--- config.mk ---
export PLATFORM = asap7
export DESIGN_NAME = interrupt_ack_control_flat
export DESIGN_NICKNAME = d
export VERILOG_FILES = /design/src/rtl/interrupt_ack_control_pkg.sv /design/src/rtl/interrupt_ack_control_if.sv /design/src/rtl/pic_level_encoder.sv /design/src/rtl/interrupt_ack_control.sv /design/src/flat_wrapper.sv
export SDC_FILE = /design/constraint.sdc
export NUM_CORES = 1
export LEC_CHECK = 0
export ABC_CLOCK_PERIOD_IN_PS = 326
export BUFFER_PORTS_ARGS = -buffer_cell BUFx2_ASAP7_75t_R
export CORE_ASPECT_RATIO = 0.6
export CORE_MARGIN = 0.5
export CORE_UTILIZATION = 42
export CORNER = TC
export DETAILED_ROUTE_END_ITERATION = 10
export PLACE_DENSITY = 0.72
export SKIP_CTS_REPAIR_TIMING = 1
export SYNTH_ARGS = -nofsm -noshare
export SYNTH_HDL_FRONTEND = slang
export SYNTH_SLANG_ARGS = --single-unit
--- constraint.sdc ---
# times in ps, capacitances in fF
create_clock -name clk -period 326 [get_ports clk]
set_clock_uncertainty 5 [all_clocks]
set_input_delay 32.6 -clock clk [delete_from_list [all_inputs] [get_ports clk]]
set_output_delay 32.6 -clock clk [all_outputs]
set_load 0.5 [all_outputs]
--- src/rtl/interrupt_ack_control_pkg.sv ---
// interrupt_ack_control_pkg: shared types and constants for the INTA sequencer.
package interrupt_ack_control_pkg;
  typedef enum logic [1:0] {IDLE, ACK1, ACK2, ACK3} ack_state_t;
  localparam logic [2:0] OCW2_CLR_ROT_AEOI = 3'b000;
  localparam logic [2:0] OCW2_NS_EOI       = 3'b001;
  localparam logic [2:0] OCW2_NOP          = 3'b010;
  localparam logic [2:0] OCW2_SP_EOI       = 3'b011;
  localparam logic [2:0] OCW2_SET_ROT_AEOI = 3'b100;
  localparam logic [2:0] OCW2_ROT_NS_EOI   = 3'b101;
  localparam logic [2:0] OCW2_SET_PRIORITY = 3'b110;
  localparam logic [2:0] OCW2_ROT_SP_EOI   = 3'b111;
  localparam logic [7:0] CALL_OPCODE        = 8'hCD;
  localparam logic [2:0] PRIORITY_NO_ROTATE = 3'b111;
  function automatic logic [7:0] level_mask(input logic [2:0] l);
    return 8'b1 << l;
  endfunction
endpackage

--- src/rtl/interrupt_ack_control_if.sv ---
// interrupt_ack_control_if: request, command and CPU bus signals of the INTA sequencer.
interface interrupt_ack_control_if;
  logic       inta_n;
  logic [7:0] highest_request;
  logic [7:0] highest_level_in_service;
  logic       mode_8086;
  logic       auto_eoi;
  logic [4:0] vector_base;
  logic [10:0] call_addr;
  logic       ocw2_write;
  logic [7:0] ocw2;
  logic [7:0] interrupt;
  logic [7:0] end_interrupt;
  logic [2:0] priority_rotate;
  logic       int_out;
  logic [7:0] data_out;
  logic       data_out_en;
  modport master (
    output inta_n, highest_request, highest_level_in_service, mode_8086, auto_eoi,
           vector_base, call_addr, ocw2_write, ocw2,
    input  interrupt, end_interrupt, priority_rotate, int_out, data_out, data_out_en
  );
  modport slave (
    input  inta_n, highest_request, highest_level_in_service, mode_8086, auto_eoi,
           vector_base, call_addr, ocw2_write, ocw2,
    output interrupt, end_interrupt, priority_rotate, int_out, data_out, data_out_en
  );
endinterface

--- src/rtl/pic_level_encoder.sv ---
// pic_level_encoder: one-hot to 3-bit level encode, 0 for an all-zero input.
module pic_level_encoder (
  input  logic [7:0] onehot,
  output logic [2:0] level
);
  always_comb begin
    level = '0;
    for (int i = 0; i < 8; i++) level = onehot[i] ? (level | 3'(i)) : level;
  end
endmodule

--- src/rtl/interrupt_ack_control.sv ---
// interrupt_ack_control: 8259-style INTA sequencer with vector/CALL output and EOI/rotation control.
module interrupt_ack_control
  import interrupt_ack_control_pkg::*;
(
  input logic clk,
  input logic reset,
  interrupt_ack_control_if.slave bus
);
  ack_state_t state, state_n;
  logic       inta_q, mode_q, spurious, rotate_aeoi;
  logic [2:0] level, level_n, req_level, isr_level, cmd, ocw_l;
  logic       fall, rise, last_end, mode_n, drive, aeoi, ns_eoi, sp_eoi, ocw_rot;
  logic [7:0] byte_n, ocw_mask;
  logic       unused_ocw2;
  pic_level_encoder req_enc (.onehot(bus.highest_request), .level(req_level));
  pic_level_encoder isr_enc (.onehot(bus.highest_level_in_service), .level(isr_level));
  assign fall = inta_q & ~bus.inta_n;
  assign rise = ~inta_q & bus.inta_n;
  assign last_end = rise & ((state == ACK2 & mode_q) | state == ACK3);
  assign mode_n = (state == IDLE) ? bus.mode_8086 : mode_q;
  assign level_n = (state == IDLE) ? (|bus.highest_request ? req_level : 3'd7) : level;
  always_comb begin
    case (state)
      IDLE:    state_n = fall ? ACK1 : IDLE;
      ACK1:    state_n = fall ? ACK2 : ACK1;
      ACK2:    state_n = last_end ? IDLE : (fall & ~mode_q) ? ACK3 : ACK2;
      default: state_n = last_end ? IDLE : ACK3;
    endcase
  end
  // Bus outputs are registered from the next state, so the byte follows the INTA low edge by one clock.
  assign drive = ~bus.inta_n & ((state_n == ACK1) ? ~mode_n : state_n != IDLE);
  assign byte_n = (state_n == ACK1) ? CALL_OPCODE :
                  (state_n == ACK3) ? bus.call_addr[10:3] :
                  mode_n ? {bus.vector_base, level_n} : {bus.call_addr[2:0], level_n, 2'b00};
  assign aeoi = last_end & bus.auto_eoi & ~spurious;
  assign cmd = bus.ocw2[7:5];
  assign ocw_l = bus.ocw2[2:0];
  assign unused_ocw2 = ^bus.ocw2[4:3];
  assign ns_eoi = bus.ocw2_write & (cmd == OCW2_NS_EOI | cmd == OCW2_ROT_NS_EOI);
  assign sp_eoi = bus.ocw2_write & (cmd == OCW2_SP_EOI | cmd == OCW2_ROT_SP_EOI);
  assign ocw_mask = ns_eoi ? bus.highest_level_in_service : sp_eoi ? level_mask(ocw_l) : '0;
  assign ocw_rot = bus.ocw2_write & ((cmd == OCW2_ROT_NS_EOI & |bus.highest_level_in_service) |
                                     cmd == OCW2_ROT_SP_EOI | cmd == OCW2_SET_PRIORITY);
  always_ff @(posedge clk) begin
    if (reset) begin
      state               <= IDLE;
      inta_q              <= 1'b1;
      mode_q              <= 1'b0;
      spurious            <= 1'b0;
      level               <= '0;
      rotate_aeoi         <= 1'b0;
      bus.interrupt       <= '0;
      bus.end_interrupt   <= '0;
      bus.priority_rotate <= PRIORITY_NO_ROTATE;
      bus.int_out         <= 1'b0;
      bus.data_out        <= '0;
      bus.data_out_en     <= 1'b0;
    end else begin
      state  <= state_n;
      inta_q <= bus.inta_n;
      if (state == IDLE && fall) begin
        mode_q   <= bus.mode_8086;
        level    <= level_n;
        spurious <= ~|bus.highest_request;
      end
      bus.interrupt       <= (state == IDLE && fall) ? bus.highest_request : '0;
      bus.int_out         <= state_n == IDLE && |bus.highest_request;
      bus.end_interrupt   <= ocw_mask | (aeoi ? level_mask(level) : '0);
      bus.priority_rotate <= ocw_rot ? (cmd == OCW2_ROT_NS_EOI ? isr_level : ocw_l) :
                             (aeoi & rotate_aeoi) ? level : bus.priority_rotate;
      rotate_aeoi         <= (bus.ocw2_write & cmd == OCW2_SET_ROT_AEOI) ? 1'b1 :
                             (bus.ocw2_write & cmd == OCW2_CLR_ROT_AEOI) ? 1'b0 : rotate_aeoi;
      bus.data_out        <= drive ? byte_n : '0;
      bus.data_out_en     <= drive;
    end
  end
endmodule

--- src/flat_wrapper.sv ---
// flat-port wrapper written by rule: the top's interface ports become plain ports
module interrupt_ack_control_flat import interrupt_ack_control_pkg::*;
  (clk, reset, bus_inta_n, bus_highest_request, bus_highest_level_in_service, bus_mode_8086, bus_auto_eoi, bus_vector_base, bus_call_addr, bus_ocw2_write, bus_ocw2, bus_interrupt, bus_end_interrupt, bus_priority_rotate, bus_int_out, bus_data_out, bus_data_out_en);
  interrupt_ack_control_if bus_i ();
  input logic clk;
  input logic reset;
  input wire logic [$bits(bus_i.inta_n)-1:0] bus_inta_n;
  input wire logic [$bits(bus_i.highest_request)-1:0] bus_highest_request;
  input wire logic [$bits(bus_i.highest_level_in_service)-1:0] bus_highest_level_in_service;
  input wire logic [$bits(bus_i.mode_8086)-1:0] bus_mode_8086;
  input wire logic [$bits(bus_i.auto_eoi)-1:0] bus_auto_eoi;
  input wire logic [$bits(bus_i.vector_base)-1:0] bus_vector_base;
  input wire logic [$bits(bus_i.call_addr)-1:0] bus_call_addr;
  input wire logic [$bits(bus_i.ocw2_write)-1:0] bus_ocw2_write;
  input wire logic [$bits(bus_i.ocw2)-1:0] bus_ocw2;
  output wire logic [$bits(bus_i.interrupt)-1:0] bus_interrupt;
  output wire logic [$bits(bus_i.end_interrupt)-1:0] bus_end_interrupt;
  output wire logic [$bits(bus_i.priority_rotate)-1:0] bus_priority_rotate;
  output wire logic [$bits(bus_i.int_out)-1:0] bus_int_out;
  output wire logic [$bits(bus_i.data_out)-1:0] bus_data_out;
  output wire logic [$bits(bus_i.data_out_en)-1:0] bus_data_out_en;
  assign bus_i.inta_n = bus_inta_n;
  assign bus_i.highest_request = bus_highest_request;
  assign bus_i.highest_level_in_service = bus_highest_level_in_service;
  assign bus_i.mode_8086 = bus_mode_8086;
  assign bus_i.auto_eoi = bus_auto_eoi;
  assign bus_i.vector_base = bus_vector_base;
  assign bus_i.call_addr = bus_call_addr;
  assign bus_i.ocw2_write = bus_ocw2_write;
  assign bus_i.ocw2 = bus_ocw2;
  assign bus_interrupt = bus_i.interrupt;
  assign bus_end_interrupt = bus_i.end_interrupt;
  assign bus_priority_rotate = bus_i.priority_rotate;
  assign bus_int_out = bus_i.int_out;
  assign bus_data_out = bus_i.data_out;
  assign bus_data_out_en = bus_i.data_out_en;
  interrupt_ack_control u_core (.clk(clk), .reset(reset), .bus(bus_i));
endmodule
After elaboration in Yosys (flattened, before gate mapping) --
Index checks and enable logic that the tools add are counted.
Storage, ports and cells: output and inout port bits 29, word-level logic and storage cells 103, flip-flop bits (word level) 38, input port bits 46
Operators by class: equal/unequal tests 11, mux-type cells 35, bitwise logic cells 28, reduce and logical (&&, ||, !) cells 14, shift operators 2
Operators with widths (count):
- 8-bit two-way mux | 6
- 3-bit two-way mux | 13
- 8-bit OR reduction | 2
- 1-bit by 3-bit left shift with 8-bit output (first input constant) | 2
- 1-bit AND | 15
- 2-bit two-way mux | 7
- 3-bit == test (second input constant) | 4
- 1-bit two-way mux | 8
- 8-bit OR | 1
- 1-bit inverter | 7
- 2-bit == test (second input constant) | 3
- 2-bit case mux with 3 select lines | 1
- 2-bit nonzero test | 3
- 1-bit OR | 5
- 2-bit by 1-bit == test with 1-bit output (second input constant) | 2
- 2-bit logical NOT | 2
- 2-bit OR reduction | 2
- 3-bit by 1-bit == test with 1-bit output (second input constant) | 1
- 3-bit by 2-bit == test with 1-bit output (second input constant) | 1
- 3-bit logical NOT | 1
- 3-bit OR reduction | 1
- 1-bit logical AND | 2
- 1-bit logical NOT | 1

Longest topological paths before layout --
Gate-level depths: netlist (run 1).
word-level depth 12, mapped depth 6

Modules after synthesis --
From an unflattened synthesis (run 1), not the netlist that was laid out.
Second synthesis, totals: cell total of the unflattened synthesis 238, area, all modules 28.723 µm²
Modules (own cells, without submodules):
- interrupt_ack_control | area each 28.081 µm², times used 1, cells each 232, sequential area each 11.081 µm²
- pic_level_encoder | area each 0.321 µm², times used 2, cells each 3, sequential area each 0.000 µm²

Least setup slack after synthesis (run 1) --
No wires, ideal clock.
kind register to register, start reg u_core.state[1], end reg u_core.bus.data_out[6] (netlist name), data required time 300.4 ps, data arrival time 238.0 ps, period minus slack after synthesis 263.6 ps, stages on the path, launching flop included 6, setup time 20.6 ps, path buffers 0, slack 62.4 ps, cells stage by stage DFFHQNx1 NAND2x2 NAND2x1 NAND2x1 AO21x1 AND4x1
Between the ends: word-level cells in the longest chain between the ends 11
Ends and longest elaborated chain:
- start, declared | RTL line interrupt_ack_control.sv:9 | ack_state_t state, state_n;
- start signal, assigned | RTL line interrupt_ack_control.sv:59 | state <= state_n;
- 2-bit == test | RTL line interrupt_ack_control.sv:19, interrupt_ack_control.sv:23
- 1-bit AND | RTL line interrupt_ack_control.sv:19 | assign last_end = rise & ((state == ACK2 & mode_q) | state == ACK3);
- 1-bit OR | RTL line interrupt_ack_control.sv:19
- 1-bit AND | RTL line interrupt_ack_control.sv:19
- 2-bit two-way mux, on equally long branches | RTL line interrupt_ack_control.sv:27, interrupt_ack_control.sv:26
- 2-bit case mux with 3 select lines | RTL line interrupt_ack_control.sv:23 | case (state)
- 2-bit by 1-bit == test with 1-bit output or 2-bit nonzero test (tied branches) | RTL line interrupt_ack_control.sv:31, interrupt_ack_control.sv:32
- 1-bit two-way mux | RTL line interrupt_ack_control.sv:31 | assign drive = ~bus.inta_n & ((state_n == ACK1) ? ~mode_n : state_n != IDLE);
- 1-bit AND | RTL line interrupt_ack_control.sv:31
- 1-bit inverter (no line)
- 2-bit OR reduction (no line)
Several ways; a longest one is shown, not always the timed one. A chain may end at the register's enable or synchronous reset.

Worst setup path in the final report (run 1) --
start reg u_core.state[1], end reg u_core.bus.data_out[6] (netlist name)
Between the ends: word-level cells in the longest chain between the ends 11
Ends and longest elaborated chain (RTL line):
- 2-bit == test | interrupt_ack_control.sv:19, interrupt_ack_control.sv:23
- 1-bit AND | interrupt_ack_control.sv:19
- 1-bit OR | interrupt_ack_control.sv:19
- 1-bit AND | interrupt_ack_control.sv:19
- 2-bit two-way mux, on equally long branches | interrupt_ack_control.sv:27, interrupt_ack_control.sv:26
- 2-bit case mux with 3 select lines | interrupt_ack_control.sv:23
- 2-bit by 1-bit == test with 1-bit output or 2-bit nonzero test (tied branches) | interrupt_ack_control.sv:31, interrupt_ack_control.sv:32
- 1-bit two-way mux | interrupt_ack_control.sv:31
- 1-bit AND | interrupt_ack_control.sv:31
- 1-bit inverter (no line)
- 2-bit OR reduction (no line)
Several ways; a longest one is shown, not always the timed one.

==> impl_metrics.csv, run 1 <==
group,metric,value,unit
finish,drive_gt1_share,45.3,%
critical_path,cp.arrival,325,ps
routing,dr.pass1.iters,4,
critical_path,worstPathRequired,365,ps
yosys,syn-num-nets,296,
floorplan,top_level_ports,75,
place,placed_cell_area,36.1,um^2
flow_run,drv_cap,0,
yosys,yosysWarnings,1,
routing,post_drt_wl_per_cell,1.60,um
timing,fin_ws,40.0,ps
yosys,yosys.area.top_type_share,37.2,%
hold_path,min_path_type,"in2reg",
yosys,synthArstFlopShare,0,%
finish,stdcell_area,37.4,um^2
place,port_buffers,72,
yosys,synthSimpleGateAreaFrac,32.0,%
routing,wl_m2,278,um
outcome,status,"finished clean",
pwr,sw_frac_of_total,30.5,%
critical_path,worstSetupStartpointType,"register",
routing,ant_nets,0,
pwr,intPower,0.226,mW
yosys,yosysSeqAreaShare,37.2,%
yosys,synth.distinct_cells,27,
yosys,synth_most_common_cell,"INVx1",
finish,nets,378,
routing,top_layer,"M5",
timing,finalCritPeriodShare,87.7,%
floorplan,core_region_area,70.0,um^2
pwr,leakage,32.0,nW
place,dp_hpwl,486,um
clock_network,cts_max_path_buffers,2,
yosys,synth.cell_area,29.8,um^2
timing,rsz0062_at_grt,"no",
pwr,clock_power_share,24.8,%
yosys,synth_adder_area_share,0,%
yosys,ys_seq_elements,38,
place,place_congestion,0.551,
critical_path,crit_type,"reg2reg",
routing,route.detailed.drc,0,
critical_path,cp_max_fo,9,
routing,m3_length,224,um
yosys,synth_area_per_cell,0.119,um^2
critical_path,crit_path_end_kind,"register",
finish,finalNonFillerCells,381,
pwr,p_per_area,8710,mW/mm^2
pwr,seq_power_share,48.1,%
floorplan,rows,24,
yosys,ys.flop_type,"DFFHQNx1",
clock_network,insertion_delay,56,ps
routing,viasPerCell,6.41,
routing,wl_m4,83,um
floorplan,initial_core_util,42.6,%
finish,diodes,0,
clock_network,cts_tree,"built",
yosys,synthXorXnorAreaFrac,0,%
timing,clock.fmax,3.50,GHz
clock_network,ctsRootBufferMaster,"BUFx4",
finish,finish.utilization,53.5,%
global_route,grt_pass1_wl,943,um
global_route,grt_max_degree,16,
clock_network,htreeDepth,2,
timing,max_slew_margin,72.3,%
yosys,netlist_top_cells_count,"INVx1, DFFHQNx1, NAND2x1, AND2x2, OA211x2",
place,dp.cells,365,
timing,final-setup-viol-count,0,
pwr,p_sw,0.0994,mW
floorplan,die_x,11.9,um
yosys,synth_area_leaders,"DFFHQNx1, INVx1, NAND2x1",
finish,syn_to_final_growth,25.6,%
yosys,synthCells,250,
timing,tightestPinTransition,88.5,ps
timing,hold_viol_final,0,
timing,period_needed,286,ps
yosys,synth_area_leader_cell,"DFFHQNx1",
global_route,overflow,0,
routing,drt_iter0_markers,61,
timing,tns,0,ps
timing,slew_viol_final,0,
clock_network,cts_sinks,38,
floorplan,die-area,89.3,um^2
clock_network,numCtsBuffers,5,
routing,routed_wl,610,um
yosys,synth_comb_area_leader,"simple AND/OR/NAND/NOR gates",
floorplan,die_h,7.52,um
clock_network,cts.clk_slew.worst_paths,24,ps
pwr,peakVddDrop,4.19,mV
global_route,grtUsageTotal,8.27,%
yosys,synth_compound_area_share,21.3,%
pwr,combPwrFrac,27.0,%
global_route,grt_pass1_vias,2127,
routing,vias,2441,
place,dp_slack,41.0,ps
[layer usage]
metal  vias to the layer above  global-route usage, %
M7                           -                      0
M4                          46                   3.02
M5                           0                   2.62
M2                        1196                   23.5
M1                        1017                      -
M3                         182                   11.9
M6                           0                      0
[state kept, by name (all words and copies together), names as in the netlist, 2 cells and up]
signal and cells:
u_core.bus.data_out 8, u_core.bus.priority_rotate 3, u_core.state 2, u_core.level 3, u_core.bus.interrupt 8, u_core.bus.end_interrupt 8
[path summary, 6_finish.rpt]
kind / cells past startpoint / start / endpoint / slack, ps
min: 2 / bus_mode_8086 / u_core.mode_q / 4
max reg2reg: 5 / u_core.state[1] / u_core.bus.data_out[6] / 40
min reg2reg: 2 / u_core.level[1] / u_core.level[1] / 76
max: 5 / u_core.state[1] / u_core.bus.data_out[6] / 40
[critical path, stage by stage (launching register included)]
cell      delay, ps
DFFHQNx1         81
NAND2x2          43
NAND2x1          30
NAND2x1          42
AO21x1           38
AND4x1           33
[final cells by class]
type / instances / area [um^2]
clock buffers: 5 / 0.510
clock inverters: 3 / 0.248
fillers: 389 / 32.6
inverters: 54 / 2.38
multi-input cells: 152 / 15.9
flip-flops and latches: 38 / 11.1
well taps: 48 / 1.40
repair buffers: 81 / 5.92
[through the flow]
| step | total power, mW | hold WS [ps] |
|---|---|---|
| floorplan | 0.225 | 34.7 |
| global placement | 0.248 | 54.3 |
| detailed placement | 0.248 | 54.2 |
| CTS | 0.326 | -9.32 |
| global route | 0.337 | 3.05 |
| finish | 0.326 | 4.35 |
[power groups by stage]
stage / clock network (mW) / logic, mW / registers, mW
after CTS: 0.0827 / 0.0862 / 0.157
final: 0.0809 / 0.0881 / 0.157
after global placement: 0 / 0.0850 / 0.163
after detailed placement: 0 / 0.0858 / 0.163
after floorplan: 0 / 0.0643 / 0.160
after global routing: 0.0870 / 0.0923 / 0.157
[placed cells by master (no fill, tap or decap), types with 2 or more instances in the layout]
master | Yosys | layout
BUFx2 | 5 | 80
AO32x1 | 2 | 2
DFFHQNx1 | 38 | 38
OR4x1 | 9 | 9
AND2x2 | 18 | 18
INVx1 | 53 | 53
OAI21x1 | 2 | 2
NAND2x1 | 22 | 22
BUFx4 | 0 | 5
AND4x1 | 4 | 4
OA222x2 | 8 | 8
OR2x2 | 8 | 8
OR5x1 | 5 | 5
NOR2x1 | 14 | 14
AO211x2 | 2 | 2
INVx3 | 0 | 2
OA211x2 | 15 | 15
AO21x1 | 10 | 10
AND3x1 | 11 | 11
OR3x1 | 9 | 9
OA21x2 | 7 | 7
[cells by family after synthesis]
group                  Yosys count
and+or+nand+nor                102
buffers and inverters           60
AOI/OAI and AO/OA               50
DFF                             38
(Power assumes the default switching activity.)
==> run 2, diff against run 1 <==
==> constraint.sdc (replaced) <==
# times in ps, capacitances in fF
create_clock -name clk -period 326 [get_ports clk]
set_clock_uncertainty 5 [all_clocks]
set_input_delay 65.2 -clock clk [delete_from_list [all_inputs] [get_ports clk]]
set_output_delay 65.2 -clock clk [all_outputs]
set_load 0.5 [all_outputs]
==> run 2 against run 1 <==
First-iteration DRC count rose by 34%. Via count fell by 0.74%. Sequential power barely moved. Clock-buffer cell count rose by 3. Critical path depth did not move. Hold slack improved by 21 ps. Final cell count fell by 1.8%.
==> impl_metrics.csv, run 2 (synthesis results as in run 1) <==
group,metric,value,unit
clock_network,cts_tree,"built",
floorplan,rows,24,
finish,top_regs,"u_core.bus.data_out x8, u_core.bus.end_interrupt x8, u_core.bus.interrupt x8",
flow_run,drv_cap,0,
clock_network,cts_sinks,38,
routing,vias,2423,
place,place_congestion,0.543,
place,port_buffers,72,
pwr,intPower,0.270,mW
clock_network,insertion_delay,56,ps
pwr,seq_power_share,42.7,%
routing,route.detailed.drc,0,
finish,nets,371,
clock_network,ctsRootBufferMaster,"BUFx4",
critical_path,worstSetupStartpointType,"register",
finish,fill_cells,392,
timing,final-setup-viol-count,0,
critical_path,r2r-end,"u_core.bus.data_out[7]",
finish,drive_gt1_share,44.2,%
pwr,p_per_area,9810,mW/mm^2
timing,hold_viol_final,0,
critical_path,crit_type,"reg2reg",
timing,tns,0,ps
outcome,status,"finished clean",
clock_network,htreeDepth,2,
critical_path,r2r_start,"u_core.state[1]",
clock_network,cts.clk_slew.worst_paths,23,ps
timing,clock.fmax,3.46,GHz
global_route,grt_pass1_vias,2170,
finish,finish.utilization,53.5,%
finish,layout_common_cells,"BUFx2, INVx1, DFFHQNx1",
finish,diodes,0,
pwr,leakage,32.4,nW
floorplan,die_x,11.9,um
clock_network,numCtsBuffers,5,
routing,post_drt_wl_per_cell,1.60,um
timing,period_needed,289,ps
critical_path,worstPathRequired,367,ps
routing,wl_m2,281,um
critical_path,critPathLaunch,"u_core.state[1]",
finish,syn_to_final_growth,25.6,%
timing,tightestPinTransition,87.1,ps
hold_path,min_path_type,"in2reg",
routing,drt_iter0_markers,82,
pwr,clock_power_share,33.7,%
timing,rsz0062_at_grt,"no",
routing,dr.pass1.iters,3,
routing,m3_length,216,um
routing,ant_nets,0,
place,dp_hpwl,477,um
timing,max_slew_margin,72.8,%
critical_path,crit_path_end_kind,"register",
floorplan,top_level_ports,75,
routing,routed_wl,597,um
global_route,grtUsageTotal,8.33,%
floorplan,die_h,7.52,um
critical_path,critPathCapture,"u_core.bus.data_out[7]",
clock_network,cts_max_path_buffers,2,
global_route,grt_pass1_wl,951,um
critical_path,cp.arrival,330,ps
timing,finalCritPeriodShare,88.6,%
critical_path,cp_max_fo,9,
pwr,sw_frac_of_total,26.5,%
routing,wl_m4,72,um
global_route,grt_max_degree,15,
floorplan,die-area,89.3,um^2
finish,mostFrequentLayoutCell,"BUFx2",
critical_path,reg2reg_depth,5,
pwr,peakVddDrop,4.48,mV
timing,slew_viol_final,0,
critical_path,r2r_slack,37,ps
pwr,p_sw,0.0974,mW
floorplan,core_region_area,70.0,um^2
global_route,overflow,0,
floorplan,initial_core_util,42.6,%
pwr,combPwrFrac,23.6,%
routing,viasPerCell,6.48,
## run 2: worst min path at each step
stage,startpoint,cells past startpoint,endpoint,slack (ps)
after floorplan,bus_highest_request[0],1,u_core.bus.interrupt[0],67
after global placement,u_core.level[1],2,u_core.level[1],76
after detailed placement,u_core.level[1],2,u_core.level[1],76
after CTS,bus_highest_request[0],2,u_core.bus.interrupt[0],24
after global routing,bus_highest_request[0],2,u_core.bus.interrupt[0],23
final,bus_highest_request[0],2,u_core.bus.interrupt[0],25
## run 2: routing by layer
metal / track usage (%) / up-vias / part of all wire (%)
M2: 23.6 / 1190 / 47
M3: 12.0 / 184 / 36
M5: 2.85 / 0 / 4.4
M1: - / 1003 / -
M7: 0 / - / 0
M4: 2.84 / 46 / 12
M6: 0 / 0 / 0
## run 2: area by class of cell
cell class              count  area [um^2]  share of cell area (%)
multi-input cells         152         15.9                    42.4
flip-flops and latches     38         11.1                    29.6
repair buffers             74         5.42                    14.5
inverters                  54         2.38                    6.35
well taps                  48         1.40                    3.74
clock buffers               8         1.27                    3.39
## run 2: power by group through the flow
| stage | registers, mW | clock network (mW) | logic, mW |
|---|---|---|---|
| after floorplan | 0.160 | 0 | 0.0643 |
| after global placement | 0.163 | 0 | 0.0851 |
| after detailed placement | 0.163 | 0 | 0.0857 |
| after CTS | 0.157 | 0.125 | 0.0860 |
| after global routing | 0.157 | 0.129 | 0.0905 |
| final | 0.157 | 0.124 | 0.0865 |
## run 2: through the flow
stage / instances / worst slack [ps] / cell area, um^2 / total power [mW] / hold slack [ps]
floorplan: 250 / 62.4 / 29.8 / 0.225 / 67.3
global placement: 366 / 41.0 / 36.2 / 0.248 / 76.1
detailed placement: 366 / 38.5 / 36.2 / 0.248 / 76.2
CTS: 374 / 40.7 / 37.4 / 0.368 / 23.8
global route: 374 / 30.5 / 37.4 / 0.377 / 22.8
finish: 374 / 37.0 / 37.4 / 0.367 / 24.9
## run 2: critical path: stages, from the launching register on
cell and delay [ps]:
DFFHQNx1 82, NAND2x2 44, NAND2x1 31, NAND2x1 43, AO21x1 38, AND4x1 34
==> run 3, diff against run 2 <==
--- a/config.mk
+++ b/config.mk
@@ -5,6 +5,7 @@
 export SDC_FILE = /design/constraint.sdc
 export NUM_CORES = 1
 export LEC_CHECK = 0
+export ABC_AREA = 1
 export ABC_CLOCK_PERIOD_IN_PS = 326
 export BUFFER_PORTS_ARGS = -buffer_cell BUFx2_ASAP7_75t_R
 export CORE_ASPECT_RATIO = 0.6
@@ -12,7 +13,7 @@
 export CORE_UTILIZATION = 42
 export CORNER = TC
 export DETAILED_ROUTE_END_ITERATION = 10
-export PLACE_DENSITY = 0.72
+export PLACE_DENSITY = 0.71
 export SKIP_CTS_REPAIR_TIMING = 1
 export SYNTH_ARGS = -nofsm -noshare
 export SYNTH_HDL_FRONTEND = slang
==> run 3 against run 2 <==
Design area up 7.3%. First-iteration DRC count fell by 46%. Synthesized area increased by 9.7%. Synthesized cell count grew 12%. Critical endpoint is now u_core.bus.data_out[4].
==> impl_metrics.csv, run 3 <==
group,metric,value,unit
outcome,status,"finished clean",
routing,post_drt_wl_per_cell,1.52,um
yosys,synth_area_per_cell,0.116,um^2
clock_network,numCtsBuffers,5,
pwr,power.total,0.335,mW
global_route,grt_max_degree,13,
clock_network,ctsRootBufferMaster,"BUFx4",
hold_path,worstHoldEndpoint,"u_core.bus.interrupt[0]",
critical_path,r2r_start,"u_core.state[0]",
critical_path,crit_path_end_kind,"register",
place,dp_slack,26.2,ps
clock_network,cts_tree,"built",
yosys,yosys.area.top_type_share,33.9,%
yosys,synth_area_leader_cell,"DFFHQNx1",
routing,route.detailed.drc,0,
clock_network,cts.clk_slew.worst_paths,23,ps
yosys,synthArstFlopShare,0,%
place,port_buffers,72,
timing,period_needed,286,ps
global_route,overflow,0,
floorplan,die_h,7.83,um
timing,fin_ws,40.1,ps
yosys,ys_seq_elements,38,
finish,nets,404,
routing,dr.pass1.iters,4,
global_route,grt_pass1_wl,1000,um
clock_network,cts_max_path_buffers,2,
clock_network,htreeDepth,2,
routing,drt_iter0_markers,44,
routing,viasPerCell,5.99,
timing,finalCritPeriodShare,87.7,%
timing,tightestPinTransition,106,ps
flow_run,drv_cap,0,
timing,final-setup-viol-count,0,
floorplan,rows,25,
finish,multi_input_area,18.6,um^2
place,place_congestion,0.540,
clock_network,cts_sinks,38,
critical_path,r2r_slack,40,ps
yosys,synth.cell_area,32.7,um^2
timing,hold_viol_final,0,
critical_path,reg2reg_depth,6,
hold_path,min_from,"bus_highest_request[0]",
hold_path,min_path_type,"in2reg",
hold_path,holdPathStages,2,
finish,drive_gt1_share,29.0,%
timing,slew_viol_final,0,
yosys,yosysWarnings,1,
critical_path,r2r-end,"u_core.bus.data_out[4]",
finish,seq_area,11.1,um^2
floorplan,die_x,12.4,um
finish,finish.utilization,52.5,%
yosys,synth.distinct_cells,25,
pwr,p_per_area,8330,mW/mm^2
finish,fill_cells,445,
clock_network,insertion_delay,56,ps
finish,diodes,0,
global_route,grt_pass1_vias,2293,
yosys,synth_area_leaders,"DFFHQNx1, AOI21x1, NOR2x1",
critical_path,crit_type,"reg2reg",
finish,syn_to_final_growth,22.9,%
yosys,syn-num-nets,327,
critical_path,cp.arrival,324,ps
yosys,ys.flop_type,"DFFHQNx1",
yosys,yosysSeqAreaShare,33.9,%
global_route,grtUsageTotal,8.36,%
timing,clock.fmax,3.50,GHz
finish,layout_common_cells,"BUFx2, INVx1, DFFHQNx1",
floorplan,core_region_area,76.5,um^2
finish,mostFrequentLayoutCell,"BUFx2",
floorplan,die-area,97.0,um^2
finish,top_regs,"u_core.bus.data_out x8, u_core.bus.end_interrupt x8, u_core.bus.interrupt x8",
critical_path,worstSetupStartpointType,"register",
pwr,leakage,33.4,nW
critical_path,worstPathRequired,364,ps
routing,routed_wl,621,um
floorplan,top_level_ports,75,
yosys,synth_most_common_cell,"INVx1",
routing,ant_nets,0,
routing,vias,2449,
yosys,synthCells,281,
timing,rsz0062_at_grt,"no",
pwr,peakVddDrop,1.96,mV
critical_path,cp_max_fo,9,
yosys,netlist_top_cells_count,"INVx1, DFFHQNx1, NOR2x1, AOI21x1, NAND2x1",
timing,max_slew_margin,66.8,%
place,dp_hpwl,517,um
timing,tns,0,ps
floorplan,initial_core_util,42.7,%
-- run 3: cell types whose count changed after synthesis, moves of 8 or more --
cell	change
OAI21x1	+15
OA222x2	-8
AND3x1	+9
OA211x2	-15
AOI21x1	+31
AND2x2	-8
NOR2x1	+22
-- run 3: cells by family (layout without fill, tap and decap cells) --
group	count (synthesis)	in the layout	share of synthesized area, %
simple gates	118	118	33.8
flops	38	38	33.9
xor+xnor	1	1	0.491
compound gates	63	63	22.7
buf+inv	61	139	9.15
-- run 3: how the worst max path moves through the flow --
stage	from	endpoint	slack, ps
finish	u_core.state[0]	u_core.bus.data_out[4]	40
global placement	bus_inta_n	u_core.bus.data_out[4]	28
detailed placement	bus_inta_n	u_core.bus.data_out[1]	26
CTS	u_core.state[0]	u_core.bus.data_out[2]	41
floorplan	u_core.inta_q	u_core.bus.data_out[6]	62
global route	u_core.state[0]	u_core.bus.data_out[2]	26
-- run 3: through the flow --
step	hold WS (ps)	instance area, um^2	std cells
2_1_floorplan	53.8	32.7	281
3_3_place_gp	56.1	39.3	401
3_5_place_dp	57.4	39.3	401
4_1_cts	19.5	40.2	409
5_1_grt	18.1	40.2	409
6_report	20.5	40.2	409
-- run 3: cell type report --
type / instances / share of cell area, %
multi-input combinational: 182 / 46.3
sequential: 38 / 27.6
timing repair buffer: 78 / 14.4
inverter: 53 / 5.84
tap: 50 / 3.63
clock buffer: 8 / 2.25
-- run 3: metal layers --
| layer | GRT usage, % | wire (um) |
|---|---|---|
| M7 | 0 | 0 |
| M6 | 0 | 0 |
| M5 | 2.45 | 26 |
| M4 | 3.58 | 55 |
| M3 | 13.2 | 244 |
| M2 | 21.8 | 295 |
-- run 3: report_power, final --
part / total [mW] / switching (mW) / internal, mW / leakage [nW]
clock network: 0.0949 / 0.0458 / 0.0491 / 1.11
logic: 0.0865 / 0.0518 / 0.0347 / 23.8
registers: 0.153 / 0.00577 / 0.148 / 8.44
total: 0.335 / 0.103 / 0.231 / 33.4
-- run 3: worst max-delay path, cell delays in order, from the launching register on --
cell	delay (ps)
DFFHQNx1	81
NOR3x1	33
OAI21x1	58
INVx3	24
NAND2x2	34
OAI21x1	21
AOI21x1	14
